`config.mk`:
```
export PLATFORM = asap7
export DESIGN_NAME = datapath_pipelined
export DESIGN_NICKNAME = d
export VERILOG_FILES = /design/src/rtl/cr16_pkg.sv /design/src/rtl/alu.sv /design/src/rtl/regfile_2r1w.sv /design/src/rtl/datapath_pipelined.sv
export SDC_FILE = /design/constraint.sdc
export NUM_CORES = 1
export LEC_CHECK = 0
export ABC_AREA = 1
export BUFFER_PORTS_ARGS = -buffer_cell BUFx4_ASAP7_75t_R
export CORE_UTILIZATION = 55
export CORNER = TC
export DETAILED_ROUTE_END_ITERATION = 8
export PLACE_DENSITY = 0.74
export RECOVER_POWER = 25
export SYNTH_ARGS = -nofsm -noshare
export SYNTH_HDL_FRONTEND = slang
export SYNTH_SLANG_ARGS = --single-unit
```
`constraint.sdc`:
```
# times in ps, capacitances in fF
create_clock -name I_CLK -period 1500 [get_ports I_CLK]
set_input_delay 300 -clock I_CLK [delete_from_list [all_inputs] [get_ports I_CLK]]
set_output_delay 300 -clock I_CLK [all_outputs]
set_load 1 [all_outputs]
```
`src/rtl/cr16_pkg.sv`:
```
// cr16_pkg: ALU opcode constants, flag bit positions and flag helpers shared
// by the CR16 datapath family.
package cr16_pkg;

  typedef logic [3:0] opcode_t;

  localparam opcode_t OP_ADD  = 4'h0;  // a + b
  localparam opcode_t OP_SUB  = 4'h1;  // a - b
  localparam opcode_t OP_AND  = 4'h2;
  localparam opcode_t OP_OR   = 4'h3;
  localparam opcode_t OP_XOR  = 4'h4;
  localparam opcode_t OP_NOT  = 4'h5;  // ~a
  localparam opcode_t OP_MOV  = 4'h6;  // pass a (register or immediate)
  localparam opcode_t OP_LSH  = 4'h7;  // a << b
  localparam opcode_t OP_RSH  = 4'h8;  // a >> b, logical
  localparam opcode_t OP_ASHR = 4'h9;  // a >>> b, arithmetic

  localparam int FLAG_W = 5;
  localparam int FLAG_C = 0;  // carry out / borrow
  localparam int FLAG_L = 1;  // a < b, unsigned
  localparam int FLAG_F = 2;  // signed overflow
  localparam int FLAG_Z = 3;  // result is zero
  localparam int FLAG_N = 4;  // result is negative

  typedef logic [FLAG_W-1:0] flags_t;

  // Assemble a flags word from individual condition bits.
  function automatic flags_t pack_flags(input logic c, input logic l,
                                        input logic f, input logic z,
                                        input logic n);
    flags_t fl;
    fl         = '0;
    fl[FLAG_C] = c;
    fl[FLAG_L] = l;
    fl[FLAG_F] = f;
    fl[FLAG_Z] = z;
    fl[FLAG_N] = n;
    return fl;
  endfunction

endpackage

```
`src/rtl/alu.sv`:
```
// alu: combinational CR16 ALU, parameterised width. Carry out of the top bit
// only reaches the flags, never the result.
module alu
  import cr16_pkg::*;
#(
  parameter int P_WIDTH = 16
) (
  input  logic [P_WIDTH-1:0] a,
  input  logic [P_WIDTH-1:0] b,
  input  opcode_t            opcode,
  output logic [P_WIDTH-1:0] result,
  output flags_t             flags
);

  localparam int SH_W = $clog2(P_WIDTH);
  localparam int MSB  = P_WIDTH - 1;

  logic [P_WIDTH:0] sum;
  logic [P_WIDTH:0] diff;
  logic             carry;
  logic             ovf;

  // Result and carry/overflow selection per opcode.
  always_comb begin
    // NOTE: every output of a combinational block gets a default first so no
    // path through the case leaves it unassigned and infers a latch.
    result = '0;
    carry  = 1'b0;
    ovf    = 1'b0;
    sum    = {1'b0, a} + {1'b0, b};
    diff   = {1'b0, a} - {1'b0, b};
    case (opcode)
      OP_ADD: begin
        result = sum[MSB:0];
        carry  = sum[P_WIDTH];
        ovf    = (a[MSB] == b[MSB]) && (sum[MSB] != a[MSB]);
      end
      OP_SUB: begin
        result = diff[MSB:0];
        carry  = diff[P_WIDTH];
        ovf    = (a[MSB] != b[MSB]) && (diff[MSB] != a[MSB]);
      end
      OP_AND:  result = a & b;
      OP_OR:   result = a | b;
      OP_XOR:  result = a ^ b;
      OP_NOT:  result = ~a;
      OP_MOV:  result = a;
      OP_LSH:  result = a << b[SH_W-1:0];
      OP_RSH:  result = a >> b[SH_W-1:0];
      OP_ASHR: result = $signed(a) >>> b[SH_W-1:0];
      default: result = '0;
    endcase
  end

  assign flags = pack_flags(carry, (a < b), ovf, (result == '0), result[MSB]);

endmodule

```
`src/rtl/regfile_2r1w.sv`:
```
// regfile_2r1w: register file with one synchronous write port and two
// combinational read ports. Optional hardwired-zero r0.
module regfile_2r1w #(
  parameter  int P_WIDTH    = 16,
  parameter  int P_NUM_REGS = 16,
  parameter  int P_ZERO_REG = 0,
  localparam int P_SEL      = $clog2(P_NUM_REGS)
) (
  input  logic               clk,
  input  logic               rst,
  input  logic               we,
  input  logic [P_SEL-1:0]   waddr,
  input  logic [P_WIDTH-1:0] wdata,
  input  logic [P_SEL-1:0]   raddr_a,
  input  logic [P_SEL-1:0]   raddr_b,
  output logic [P_WIDTH-1:0] rdata_a,
  output logic [P_WIDTH-1:0] rdata_b
);

  logic [P_WIDTH-1:0] regs [P_NUM_REGS];
  logic               wr_zero;

  assign wr_zero = (P_ZERO_REG != 0) && (waddr == '0);

  // Register array: cleared on reset, single write port.
  always_ff @(posedge clk or posedge rst) begin
    if (rst) begin
      // NOTE: this array is small flops, not a RAM macro, and must read as zero
      // after reset, so every entry is cleared explicitly.
      for (int i = 0; i < P_NUM_REGS; i++) begin
        // NOTE: state is updated with non-blocking assignments so every flop
        // samples pre-edge values regardless of statement order.
        regs[i] <= '0;
      end
    end else if (we && !wr_zero) begin
      regs[waddr] <= wdata;
    end
  end

  assign rdata_a = ((P_ZERO_REG != 0) && (raddr_a == '0)) ? '0 : regs[raddr_a];
  assign rdata_b = ((P_ZERO_REG != 0) && (raddr_b == '0)) ? '0 : regs[raddr_b];

endmodule

```
`src/rtl/datapath_pipelined.sv`:
```
// datapath_pipelined: two-stage CR16 datapath. RD stage reads (or forwards)
// operands into the EX register; EX stage computes and writes back on the
// next enabled edge. I_ENABLE low freezes every register.
module datapath_pipelined
  import cr16_pkg::*;
#(
  parameter  int P_WIDTH    = 16,
  parameter  int P_NUM_REGS = 16,
  parameter  int P_ZERO_REG = 0,
  localparam int P_SEL      = $clog2(P_NUM_REGS)
) (
  input  logic               I_CLK,
  input  logic               I_RESET,
  input  logic               I_ENABLE,
  input  logic               I_VALID,
  output logic               O_READY,
  input  logic [3:0]         I_OPCODE,
  input  logic [P_SEL-1:0]   I_REG_A_SELECT,
  input  logic [P_SEL-1:0]   I_REG_B_SELECT,
  input  logic [P_SEL-1:0]   I_REG_DEST_SELECT,
  input  logic               I_REG_WRITE,
  input  logic [P_WIDTH-1:0] I_IMMEDIATE,
  input  logic               I_IMMEDIATE_SELECT,
  input  logic [P_WIDTH-1:0] I_REGFILE_DATA,
  input  logic               I_REGFILE_DATA_SELECT,
  input  logic               I_FLAGS_WRITE,
  input  logic [4:0]         I_STATUS_FLAGS,
  input  logic               I_STATUS_FLAGS_SELECT,
  output logic [P_WIDTH-1:0] O_A,
  output logic [P_WIDTH-1:0] O_B,
  output logic               O_RESULT_VALID,
  output logic [P_WIDTH-1:0] O_RESULT,
  output logic [P_SEL-1:0]   O_RESULT_DEST,
  output logic [4:0]         O_STATUS_FLAGS
);

  // Everything the EX stage needs about one accepted operation.
  typedef struct packed {
    logic [P_WIDTH-1:0] a;
    logic [P_WIDTH-1:0] b;
    opcode_t            op;
    logic [P_SEL-1:0]   dest;
    logic               write;
    logic               flags_write;
    logic               status_sel;
    flags_t             status_flags;
    logic [P_WIDTH-1:0] rf_data;
    logic               rf_data_sel;
  } ex_t;

  ex_t                ex;
  logic               ex_valid;
  logic               accept;
  logic               wb_fire;
  logic [P_WIDTH-1:0] rf_a;
  logic [P_WIDTH-1:0] rf_b;
  logic [P_WIDTH-1:0] alu_result;
  flags_t             alu_flags;
  logic [P_WIDTH-1:0] ex_result;
  logic               ex_fwd_ok;
  logic               fwd_a;
  logic               fwd_b;
  logic [P_WIDTH-1:0] opnd_a;
  logic [P_WIDTH-1:0] opnd_b;

  assign O_READY = I_ENABLE;
  assign accept  = I_VALID && O_READY;
  assign wb_fire = ex_valid && I_ENABLE;

  regfile_2r1w #(
    .P_WIDTH    (P_WIDTH),
    .P_NUM_REGS (P_NUM_REGS),
    .P_ZERO_REG (P_ZERO_REG)
  ) u_regfile (
    .clk     (I_CLK),
    .rst     (I_RESET),
    .we      (wb_fire && ex.write),
    .waddr   (ex.dest),
    .wdata   (ex_result),
    .raddr_a (I_REG_A_SELECT),
    .raddr_b (I_REG_B_SELECT),
    .rdata_a (rf_a),
    .rdata_b (rf_b)
  );

  alu #(
    .P_WIDTH (P_WIDTH)
  ) u_alu (
    .a      (ex.a),
    .b      (ex.b),
    .opcode (ex.op),
    .result (alu_result),
    .flags  (alu_flags)
  );

  assign ex_result = ex.rf_data_sel ? ex.rf_data : alu_result;

  // The EX result is forwardable only if it will actually land in the
  // register file; a write aimed at a hardwired-zero r0 never does.
  assign ex_fwd_ok = ex_valid && ex.write &&
                     !((P_ZERO_REG != 0) && (ex.dest == '0));
  assign fwd_a     = ex_fwd_ok && (ex.dest == I_REG_A_SELECT);
  assign fwd_b     = ex_fwd_ok && (ex.dest == I_REG_B_SELECT);
  assign opnd_a    = I_IMMEDIATE_SELECT ? I_IMMEDIATE :
                     (fwd_a ? ex_result : rf_a);
  assign opnd_b    = fwd_b ? ex_result : rf_b;

  // RD -> EX pipeline register; an enabled cycle without an issue is a bubble.
  always_ff @(posedge I_CLK or posedge I_RESET) begin
    if (I_RESET) begin
      ex       <= '0;
      ex_valid <= 1'b0;
    end else if (I_ENABLE) begin
      ex_valid <= accept;
      if (accept) begin
        ex.a            <= opnd_a;
        ex.b            <= opnd_b;
        ex.op           <= I_OPCODE;
        ex.dest         <= I_REG_DEST_SELECT;
        ex.write        <= I_REG_WRITE;
        ex.flags_write  <= I_FLAGS_WRITE;
        ex.status_sel   <= I_STATUS_FLAGS_SELECT;
        ex.status_flags <= I_STATUS_FLAGS;
        ex.rf_data      <= I_REGFILE_DATA;
        ex.rf_data_sel  <= I_REGFILE_DATA_SELECT;
      end
    end
  end

  // Writeback of flags and the registered result bus.
  always_ff @(posedge I_CLK or posedge I_RESET) begin
    if (I_RESET) begin
      O_STATUS_FLAGS <= '0;
      O_RESULT       <= '0;
      O_RESULT_DEST  <= '0;
      O_RESULT_VALID <= 1'b0;
    end else if (I_ENABLE) begin
      O_RESULT_VALID <= ex_valid;
      if (ex_valid) begin
        O_RESULT      <= ex_result;
        O_RESULT_DEST <= ex.dest;
        if (ex.flags_write) begin
          O_STATUS_FLAGS <= ex.status_sel ? ex.status_flags : alu_flags;
        end
      end
    end
  end

  assign O_A = ex.a;
  assign O_B = ex.b;

endmodule

```
; ---- Word-level counts from Yosys, hierarchy flattened
; Cells that the tools add are included.
[totals]
out_inout_bits = 59
inputBits = 62
elab_cells = 94
register_bits = 348
[op_classes]
n_mux = 17
bitwise_logic = 7
n_reduce_logical = 14
addsub = 2
n_eq_ne = 15
shifts = 3
order_cmp = 5
[ops]
columns = operator, n
row1 = bitwise mux 256 bit, 1
row2 = one-hot mux 16 bit (10 select lines), 1
row3 = two-way mux 16 bit, 9
row4 = binary-select mux 16 bit (select 4 bit), 2
row5 = demux 16 bit (select 4 bit), 1
row6 = adder 16 x 16 -> 17 bit, 1
row7 = subtractor 16 x 16 -> 17 bit, 1
row8 = bitwise AND 16 bit, 1
row9 = "equality test 4 x 3 -> 1 bit, second input constant", 4
row10 = zero test 16 bit, 1
row11 = < comparator 16 bit, 1
row12 = NOT 16 bit, 1
row13 = bitwise OR 16 bit, 1
row14 = left shift 16 x 4 -> 16 bit, 1
row15 = >> shifter 16 x 4 -> 16 bit, 1
row16 = >>> shifter 16 x 4 -> 16 bit, 1
row17 = XOR 16 bit, 1
row18 = ">= comparator 5 bit, second input constant", 3
row19 = NOT 4 -> 5 bit, 3
row20 = logical AND 1 bit, 9
row21 = "equality test 4 x 2 -> 1 bit, second input constant", 2
row22 = equality test 4 bit, 2
row23 = "equality test 4 bit, second input constant", 2
row24 = "< comparator 5 x 1 -> 1 bit, second input constant", 1
row25 = other kinds (8), 12

; ---- Logic depth before layout (Yosys ltp)
; Gate-level depths: netlist of run 1.
[depth]
word_depth = 6
ltp_mapped = 23
ltp_nobuf = 20

; ---- Hierarchy
; From an unflattened synthesis of run 1, not the netlist that was laid out.
[hier_totals]
cells_unflattened = 3507
hier_area_um2 = 433.609
[by_module_without_submodules]
columns = mod, n_inst, area_per_inst_um2, cells_each, seq_area_each_um2
row1 = regfile_2r1w, 1, 259.845, 1925, 97.044
row2 = alu, 1, 91.373, 923, 0.000
row3 = datapath_pipelined, 1, 82.392, 659, 34.875

; ---- Worst setup path after synthesis of run 1
; Ideal clock, no wire load.
[synth_timing]
path_kind = input-to-output
startpoint = in I_ENABLE
endpoint = out O_READY
required_ps = 1200.0
n_path_buf = 1
slack_ps = 884.1
t_arrival_ps = 315.9
path_stages = 1
cell_sequence = BUFx2
[synth_lines]
columns = element, line
row1 = from (decl), datapath_pipelined.sv:14  ; input logic I_ENABLE,
row2 = to (decl), datapath_pipelined.sv:16  ; output logic O_READY,
; No word-level cell between the ends.

==> results of run 1 <==
-- registers in the layout, indices dropped and copies added (netlist names) --
name            flops
O_A                16
O_B                16
O_RESULT           16
O_RESULT_DEST       4
O_RESULT_VALID      1
O_STATUS_FLAGS      5
ex                 33
ex_valid            1
u_regfile.regs    256
-- power breakdown --
group / switching (mW) / total, mW / internal (mW)
logic: 0.295 / 0.525 / 0.230
clock network: 0.107 / 0.215 / 0.109
registers: 0.0903 / 0.455 / 0.365
total: 0.491 / 1.20 / 0.704
-- layout make-up --
class	count	share of cell area [%]
clock inverters	12	0.339
flip-flops and latches	348	32.0
multi-input cells	2286	54.3
inverters	211	2.39
well taps	246	1.74
repair buffers	153	3.69
clock buffers	27	1.80
tie cells	348	3.69
-- per-layer routing --
metal  share of wire (%)  vias up  GRT usage [%]
M6                     0        2         0.0750
M4                    14      294           3.61
M1                     -    10634              -
M7                0.0092        -         0.0203
M3                    51     2621           32.9
M5                   4.9        2           4.84
M2                    31    16843           34.0
-- how the worst max path moves through the flow --
stage | start | endpoint | slack [ps] | depth (start not counted)
after floorplan | I_RESET | O_A[0] | 233 | 1
after global placement | I_REG_B_SELECT[0] | O_B[9] | 691 | 11
after detailed placement | I_REG_B_SELECT[0] | O_B[9] | 685 | 11
after CTS | O_B[0] | O_B[15] | 736 | 21
after global routing | I_RESET | O_RESULT[14] | 680 | 3
final | I_RESET | u_regfile.regs[222] | 699 | 3
-- cells by family after synthesis --
family / Yosys count / share of synthesized area, %
flops: 348 / 33.9
simple gates: 980 / 23.4
buf+inv: 497 / 8.53
other cells: 1 / 0.0112
compound gates: 1265 / 32.5
fa+ha+maj: 11 / 0.464
xor+xnor: 30 / 1.24
-- placed cells by master (no fill, tap or decap), types with 46 or more instances in the layout --
master	n
DFFASRHQNx1	348
INVx1	179
AND2x2	101
OR3x1	77
NOR2x1	424
OAI21x1	136
BUFx4	119
OA21x2	46
NAND2x1	175
AOI21x1	255
TIEHIx1	348
AO21x1	727
AND3x1	118
-- cell usage after synthesis, drive strengths merged --
cell,number
AND3,118
AO21,767
MAJ,6
TIEHI,1
OA21,46
FA,5
OR3,77
NOR3,18
DFFASRHQN,348
AO22,2
AOI21,255
AO32,19
NAND2,184
OR2,4
AO221,4
OAI21,136
OA31,1
NOR2,443
XOR2,18
NAND3,30
AND2,103
OA22,3
AOI211,3
BUF,286
AND4,2
OAI22,14
INV,211
AND5,1
AOI22,15
XNOR2,12
==> out/qor.csv, run 1 <==
metric,value,unit
hold_slack,57.4,ps
min_from,O_STATUS_FLAGS[4],
finalMaxSlewViolations,181,
die_area,818,µm²
whs_path_depth,1,
min_to,O_STATUS_FLAGS[4],
final-seq-area,132,µm²
synth_largest_area_cell,DFFASRHQNx1,
slowest_delay,261,ps
cts_setup_buffers,0,
wl,10900,µm
violations,"max-capacitance violations, max-slew violations",
finalCoreUtilization,58.7,%
path_cells,BUFx4 > INVx1 > BUFx2,
cts.repair.resized,0,
grt_overflow,0,
p_leak,279,nW
required,1621,ps
worst-setup-path-type,input port to async pin,
worstMarginPinSlew,647,ps
place_hpwl,7360,µm
area_growth,5.93,%
groute.usage.overall,15.5,%
grt_pass1_vias,27098,
fin_crit,801,ps
rsz0062_at_grt,false,
worst_slack,699,ps
place.gp.congestion,0.696,
fin_setup_tns,0,ps
syn_area_per_cell,0.124,µm²
grt_first_pass_wirelength,15900,µm
cp_max_fo,109,
rr_worst_depth,20,
core,703,µm²
nNetsFinal,3437,
placed_area,404,µm²
portBuffers,120,
syn-instance-count,3132,
synth_cell_types,42,
slew_headroom,-102,%
dp_cells,3591,
clockBufferDepth,3,
final_cells,3631,
critPathArrivalTime,922,ps
drcViolationCount,0,
grt_max_degree,110,
cts_sinks,348,
diodes,0,
ioPinCount,121,
fp.dieH,28.6,µm
cpMaxStageDelayCell,INVx1,
dieWidth,28.6,µm
m2_length,3330,µm
drt_first_pass_iters,4,
drtIter0Drc,853,
path_clk_slew,16,ps
critPathCaptureType,async pin,
multiInputGateArea,224,µm²
synth_top_cell_area_share,33.9,%
drv_cap,2,
peakVddDrop,1440,µV
rrSetupSlack,712,ps
reg2reg_from,O_B[1],
drtAntennaViolNets,0,
vias_per_cell,8.37,
skew,12.6,ps
power_density,2900,nW/µm²
setup_viol,0,
fill_cells,3757,
postCtsHoldBufs,0,
m4WireLength,1520,µm
insertion_delay,99,ps
yosysSeqAreaShare,33.9,%
hold_path_class,flop to flop,
timing.rr.end,O_B[15],
cp-start-kind,input port,
rows,98,
ys_ff_latch,348,
p_total,1.20,mW
synthTopCellsByArea,"DFFASRHQNx1 34%, AO21x1 16%, NOR2x1 9.5%",
finish.instance_area,412,µm²
root_buffer,BUFx8,
cts_tree,done,
cts_made_buffers,22,
wire_per_inst,3.00,µm
wl_m3,5530,µm
post-route-period-util,53.4,%
drive_above_1_share,14.3,%
dp_slack,685,ps
max_freq,1250,MHz
start_util,55.4,%
path_buf_inv,3,
crit_family,buffers and inverters,
dr_total_vias,30396,
synth_warnings,1,
status,finished with violations,
htreeDepth,1,
netlist_area,389,µm²
finalHoldViolations,0,
(Power assumes the default switching activity.)
==> run 2, diff against run 1 <==
--- a/config.mk
+++ b/config.mk
@@ -10,7 +10,7 @@
 export CORE_UTILIZATION = 55
 export CORNER = TC
 export DETAILED_ROUTE_END_ITERATION = 8
-export PLACE_DENSITY = 0.74
+export PLACE_DENSITY = 0.77
 export RECOVER_POWER = 25
 export SYNTH_ARGS = -nofsm -noshare
 export SYNTH_HDL_FRONTEND = slang
==> constraint.sdc (replaced) <==
# times in ps, capacitances in fF
create_clock -name I_CLK -period 646 [get_ports I_CLK]
set_input_delay 129.2 -clock I_CLK [delete_from_list [all_inputs] [get_ports I_CLK]]
set_output_delay 129.2 -clock I_CLK [all_outputs]
set_load 1 [all_outputs]
==> out/qor.csv, run 2 (synthesis results as in run 1) <==
metric,value,unit,change
status,finished with violations,,unchanged
violations,"max-capacitance violations, max-slew violations",,unchanged
place_hpwl,7800,µm,was 7360 µm
insertion_delay,101,ps,was 99 ps
final_common_cell,AO21x1,,unchanged
worst_slack,28.6,ps,was 699 ps
grt_pass1_vias,27236,,was 27.1k
skew,13.2,ps,was 12.6 ps
drt_first_pass_iters,4,,unchanged
cts.repair.resized,0,,unchanged
cp_max_fo,17,,was 109
worstMarginPinSlew,506,ps,was 647 ps
multiInputGateArea,224,µm²,unchanged
max_freq,1620,MHz,
power_density,6680,nW/µm²,was 2900 nW/µm²
fill_cells,3689,,was 3757
finalMaxSlewViolations,57,,was 181
diodes,0,,unchanged
post-route-period-util,95.6,%,
portBuffers,120,,unchanged
cp-start-kind,flop,,was input port
fin_crit,617,ps,
p_leak,287,nW,was 279 nW
rows,98,,unchanged
critPathArrivalTime,694,ps,was 922 ps
postCtsHoldBufs,0,,unchanged
hold_slack,56.4,ps,was 57.4 ps
htreeDepth,1,,unchanged
dr_total_vias,31044,,was 30.4k
critPathCaptureType,flop,,was async pin
cts_tree,done,,unchanged
groute.usage.overall,15.8,%,was 15.5%
setup_viol,0,,unchanged
core,703,µm²,unchanged
drtIter0Drc,901,,was 853
nNetsFinal,3479,,was 3437
root_buffer,BUFx8,,unchanged
fin_setup_tns,0,ps,unchanged
grt_overflow,0,,unchanged
worst-setup-path-type,flop to flop,,was input port to async pin
drv_cap,1,,was 2
clockBufferDepth,3,,unchanged
die_area,818,µm²,unchanged
reg_top3,"u_regfile.regs (256), ex (33)",,unchanged
fp.dieH,28.6,µm,unchanged
place.gp.congestion,0.668,,was 0.696
final_cells,3672,,was 3631
dp_slack,42.8,ps,was 685 ps
cts_setup_buffers,0,,unchanged
peakVddDrop,4020,µV,was 1440 µV
dp_cells,3633,,was 3591
layout_common_cells,"727 x AO21x1, 424 x NOR2x1, 348 x DFFASRHQNx1, 348 x TIEHIx1, 255 x AOI21x1",,unchanged
path_clk_slew,18,ps,was 16 ps
required,722,ps,was 1621 ps
cts_sinks,348,,unchanged
largest-register,u_regfile.regs,,unchanged
grt_first_pass_wirelength,16300,µm,was 15900 µm
ioPinCount,121,,unchanged
wl,11100,µm,was 10900 µm
slew_headroom,-58.3,%,was -102%
largest_reg_flops,256,,unchanged
area_growth,7.24,%,was 5.93%
hold_path_class,input port to flop,,was flop to flop
rsz0062_at_grt,false,,unchanged
finalHoldViolations,0,,unchanged
drcViolationCount,0,,unchanged
wire_per_inst,3.03,µm,was 3.00 µm
dieWidth,28.6,µm,unchanged
grt_max_degree,140,,was 110
final-seq-area,132,µm²,unchanged
drive_above_1_share,15.4,%,was 14.3%
drtAntennaViolNets,0,,unchanged
start_util,55.4,%,unchanged
p_total,2.79,mW,was 1.20 mW
cts_made_buffers,22,,unchanged
vias_per_cell,8.45,,was 8.37
-- run 2: final cells by class --
cell class / count / area share, %
Timing Repair Buffer: 195 / 4.79
Inverter: 211 / 2.36
Clock buffer: 27 / 1.73
Tap cell: 246 / 1.72
Clock inverter: 11 / 0.468
Sequential cell: 348 / 31.6
Tie cell: 348 / 3.65
Multi-Input combinational cell: 2286 / 53.7
-- run 2: path summary, 6_finish.rpt --
check,startpoint,to,slack (ps),cells after the start
worst max-delay path,O_B[0],u_regfile.regs[255],29,20
worst min-delay path,I_REGFILE_DATA[6],ex[7],56,2
worst max register to register,O_B[0],u_regfile.regs[255],29,20
worst min register to register,O_STATUS_FLAGS[4],O_STATUS_FLAGS[4],63,1
max in group asynchronous,I_RESET,ex[3],159,4
min in group asynchronous,I_RESET,u_regfile.regs[51],168,2
-- run 2: critical path, cell delays in order, from the launching register on --
cell         delay [ps]
DFFASRHQNx1          78
NOR2x2               33
FAx1                 28
INVx1                22
FAx1                 32
INVx1                23
NAND2x1              23
AOI21x1              22
NAND3x1              24
NAND2x1              16
AND2x2               26
OAI21x1              23
FAx1                 45
AO221x1              38
NOR2x1               13
NAND2x1              19
NOR2x2               17
NOR2x1               13
AO21x1               29
BUFx3                38
AO21x1               24
-- run 2: stage by stage --
stage	area, µm²	util [%]
floorplan	404	-
global placement	408	58.0
detailed placement	408	58.0
CTS	417	59.3
global route	417	59.4
finish	417	59.4
-- run 2: report_power, final --
| group | total [mW] | internal (mW) | switching, mW |
|---|---|---|---|
| combinational | 1.24 | 0.543 | 0.702 |
| clock | 0.502 | 0.248 | 0.254 |
| sequential | 1.04 | 0.846 | 0.195 |
-- run 2: routing by layer --
metal / wire length [µm] / track usage (%) / vias up
M2: 3320 / 35.4 / 16951
M6: 1 / 0 / 6
M7: 13 / 0.115 / -
M4: 1690 / 3.77 / 336
M5: 397 / 3.52 / 10
M3: 5720 / 33.9 / 3024
M1: - / - / 10717
==> run 3, diff against run 2 <==
--- a/config.mk
+++ b/config.mk
@@ -5,10 +5,11 @@
 export SDC_FILE = /design/constraint.sdc
 export NUM_CORES = 1
 export LEC_CHECK = 0
-export ABC_AREA = 1
 export BUFFER_PORTS_ARGS = -buffer_cell BUFx4_ASAP7_75t_R
+export CORE_MARGIN = 3
 export CORE_UTILIZATION = 55
 export CORNER = TC
+export CTS_BUF_LIST = BUFx8_ASAP7_75t_R
 export DETAILED_ROUTE_END_ITERATION = 8
 export PLACE_DENSITY = 0.77
 export RECOVER_POWER = 25
==> out/qor.csv, run 3 <==
metric,value,unit,change
status,finished with violations,,unchanged
violations,max-slew violations,,"was max-capacitance violations, max-slew violations"
drt_first_pass_iters,4,,unchanged
worst-setup-path-type,flop to flop,,unchanged
min_to,ex_valid,,was ex[7]
rr_worst_depth,19,,was 20
diodes,0,,unchanged
critPathCaptureType,flop,,unchanged
layout_common_cells,"361 x OA211x2, 351 x AO21x1, 349 x NAND2x1",,"was 727 x AO21x1, 424 x NOR2x1, 348 x DFFASRHQNx1, 348 x TIEHIx1, 255 x AOI21x1"
place.gp.congestion,0.655,,was 0.668
syn-instance-count,2972,,was 3132
power_density,7850,nW/µm²,was 6680 nW/µm²
skew,6.49,ps,was 13.2 ps
drtIter0Drc,885,,was 901
async_reset_ff_share,100,%,unchanged
start_util,56.1,%,was 55.4%
cp_max_fo,3,,was 17
synth_cell_types,44,,was 42
fp.dieH,32.1,µm,was 28.6 µm
busiest_layer,M3,,was M2
m4_usage,3.13,%,was 3.77%
max_freq,1560,MHz,was 1620 MHz
min_from,ex_valid,,was I_REGFILE_DATA[6]
dieWidth,32.1,µm,was 28.6 µm
wire_per_inst,2.97,µm,was 3.03 µm
cp-start-kind,flop,,unchanged
yosysSeqAreaShare,35.2,%,was 33.9%
final_common_cell,OA211x2,,was AO21x1
grt_overflow,0,,unchanged
placed_area,395,µm²,was 408 µm²
synth_warnings,1,,unchanged
cts_tree,done,,unchanged
critPathArrivalTime,711,ps,was 694 ps
use_m2,24.6,%,was 35.4%
hold_slack,68.5,ps,was 56.4 ps
m3_usage,24.7,%,was 33.9%
grt_first_pass_wirelength,15500,µm,was 16300 µm
drv_cap,0,,was 1
reg_top3,"u_regfile.regs (256), ex (33)",,unchanged
netlist_area,375,µm²,was 389 µm²
portBuffers,120,,unchanged
synth.most_common_cell,OA211x2,,was AO21x1
cts_sinks,348,,unchanged
core,668,µm²,was 703 µm²
nNetsFinal,3348,,was 3479
drive_above_1_share,30.6,%,was 15.4%
timing.rr.end,O_STATUS_FLAGS[3],,was u_regfile.regs[255]
dr_total_vias,30315,,was 31.0k
grt_pass1_vias,26576,,was 27.2k
slew_headroom,-30.4,%,was -58.3%
post-route-period-util,99.5,%,was 95.6%
groute.usage.overall,11.7,%,was 15.8%
synthTopCellsByArea,"DFFASRHQNx1 35%, OA211x2 11%, AO21x1 8.2%",,"was DFFASRHQNx1 34%, AO21x1 16%, NOR2x1 9.5%"
place_hpwl,7270,µm,was 7800 µm
clockBufferDepth,3,,unchanged
drtAntennaViolNets,0,,unchanged
area_growth,8.44,%,was 7.24%
rsz0062_at_grt,true,,was false
drcViolationCount,0,,unchanged
root_buffer,BUFx8,,unchanged
peakVddDrop,2410,µV,was 4020 µV
synth_top_cell_area_share,35.2,%,was 33.9%
ys_ff_latch,348,,unchanged
vias_per_cell,8.54,,was 8.45
required,714,ps,was 722 ps
finalMaxSlewViolations,209,,was 57
rows,95,,was 98
synth_largest_area_cell,DFFASRHQNx1,,unchanged
synthTopCellsByCount,"361 x OA211x2, 351 x AO21x1, 349 x NAND2x1",,"was 727 x AO21x1, 424 x NOR2x1, 348 x DFFASRHQNx1"
whs_path_depth,1,,was 2
htreeDepth,2,,was 1
synth-main-ff-cell,DFFASRHQNx1,,unchanged
cts_made_buffers,44,,was 22
ioPinCount,121,,unchanged
insertion_delay,88,ps,was 101 ps
fill_cells,3498,,was 3689
finalHoldViolations,0,,unchanged
largest-register,u_regfile.regs,,unchanged
hold_path_class,flop to flop,,was input port to flop
grt_max_degree,127,,was 140
syn_area_per_cell,0.126,µm²,was 0.124 µm²
largest_reg_flops,256,,unchanged
die_area,1030,µm²,was 818 µm²
path_clk_slew,15,ps,was 18 ps
postCtsHoldBufs,0,,unchanged
rrSetupSlack,3,ps,was 29 ps
wl,10500,µm,was 11100 µm
p_leak,281,nW,was 287 nW
fin_crit,643,ps,was 617 ps
worstMarginPinSlew,417,ps,was 506 ps
reg2reg_from,O_A[0],,was O_B[0]
finish.instance_area,406,µm²,was 417 µm²
setup_viol,0,,unchanged
run 3: critical path: stages (launching register included):
cell and delay (ps):
DFFASRHQNx1 64, NOR2x1 25, FAx1 29, INVx1 22, FAx1 30, MAJx2 35
MAJx2 28, OA211x2 35, OA21x2 28, MAJx2 27, MAJx2 35, FAx1 42
AND2x2 28, AO21x1 21, AO32x1 32, OAI21x1 19, AND4x1 35, AND5x1 37
AND4x1 30, AO21x2 20
run 3: cell families after synthesis:
family                   Yosys count  synth area share (%)
XOR/XNOR                          46                  2.00
buffers and inverters            527                  8.90
AND/OR/NAND/NOR                 1053                  24.9
adder cells (fa/ha/maj)           25                 0.973
AO/OA/AOI/OAI                    972                  28.0
other                              1                0.0117
flip-flops                       348                  35.2
run 3: stage by stage:
step | cells | setup WS [ps] | TNS (ps) | total power, mW | util (%)
after detailed placement | 3468 | 13.1 | 0 | 2.62 | 59.1
after global routing | 3550 | -12.1 | -12.1 | 3.28 | 60.8
final | 3550 | 3.15 | 0 | 3.19 | 60.8
after global placement | 3468 | 16.1 | 0 | 2.60 | 59.1
after floorplan | 3319 | -29.4 | -108 | 2.43 | -
after CTS | 3545 | 6.94 | 0 | 3.16 | 60.8
run 3: routing by layer:
layer	part of all wire [%]	routed length, µm	vias to the layer above
M7	0.085	9	-
M6	0.15	16	2
M5	5.9	620	10
M4	15	1590	358
M3	50	5280	2944
M2	29	3020	16496
M1	-	-	10505
run 3: timing repair:
action / in CTS / in global routing
setup buffers: 0 / 4
resized for setup: 0 / 2
setup endpoints to repair: 0 / 3
run 3: power breakdown:
part	switching (mW)	leakage [nW]	internal (mW)
combinational	0.666	200	0.769
clock	0.238	14.7	0.309
sequential	0.243	66.2	0.962
run 3: worst max path at each step:
stage	startpoint	endpoint	slack, ps	cells after the start
final	O_A[0]	O_STATUS_FLAGS[3]	3	19
after global placement	O_B[0]	O_STATUS_FLAGS[3]	16	19
after detailed placement	O_B[0]	O_STATUS_FLAGS[3]	13	19
after global routing	O_A[0]	O_STATUS_FLAGS[3]	-12	19
after floorplan	O_B[1]	O_STATUS_FLAGS[3]	-29	21
after CTS	O_B[0]	O_STATUS_FLAGS[3]	7	19
run 3: area by class of cell:
type	count	area (µm²)	area share (%)
flip-flops and latches	348	132	32.5
inverters	222	9.93	2.44
clock inverters	19	1.05	0.258
repair buffers	221	21.7	5.33
clock buffers	58	10.1	2.50
multi-input cells	2096	209	51.5
well taps	238	6.94	1.71
tie cells	348	15.2	3.75
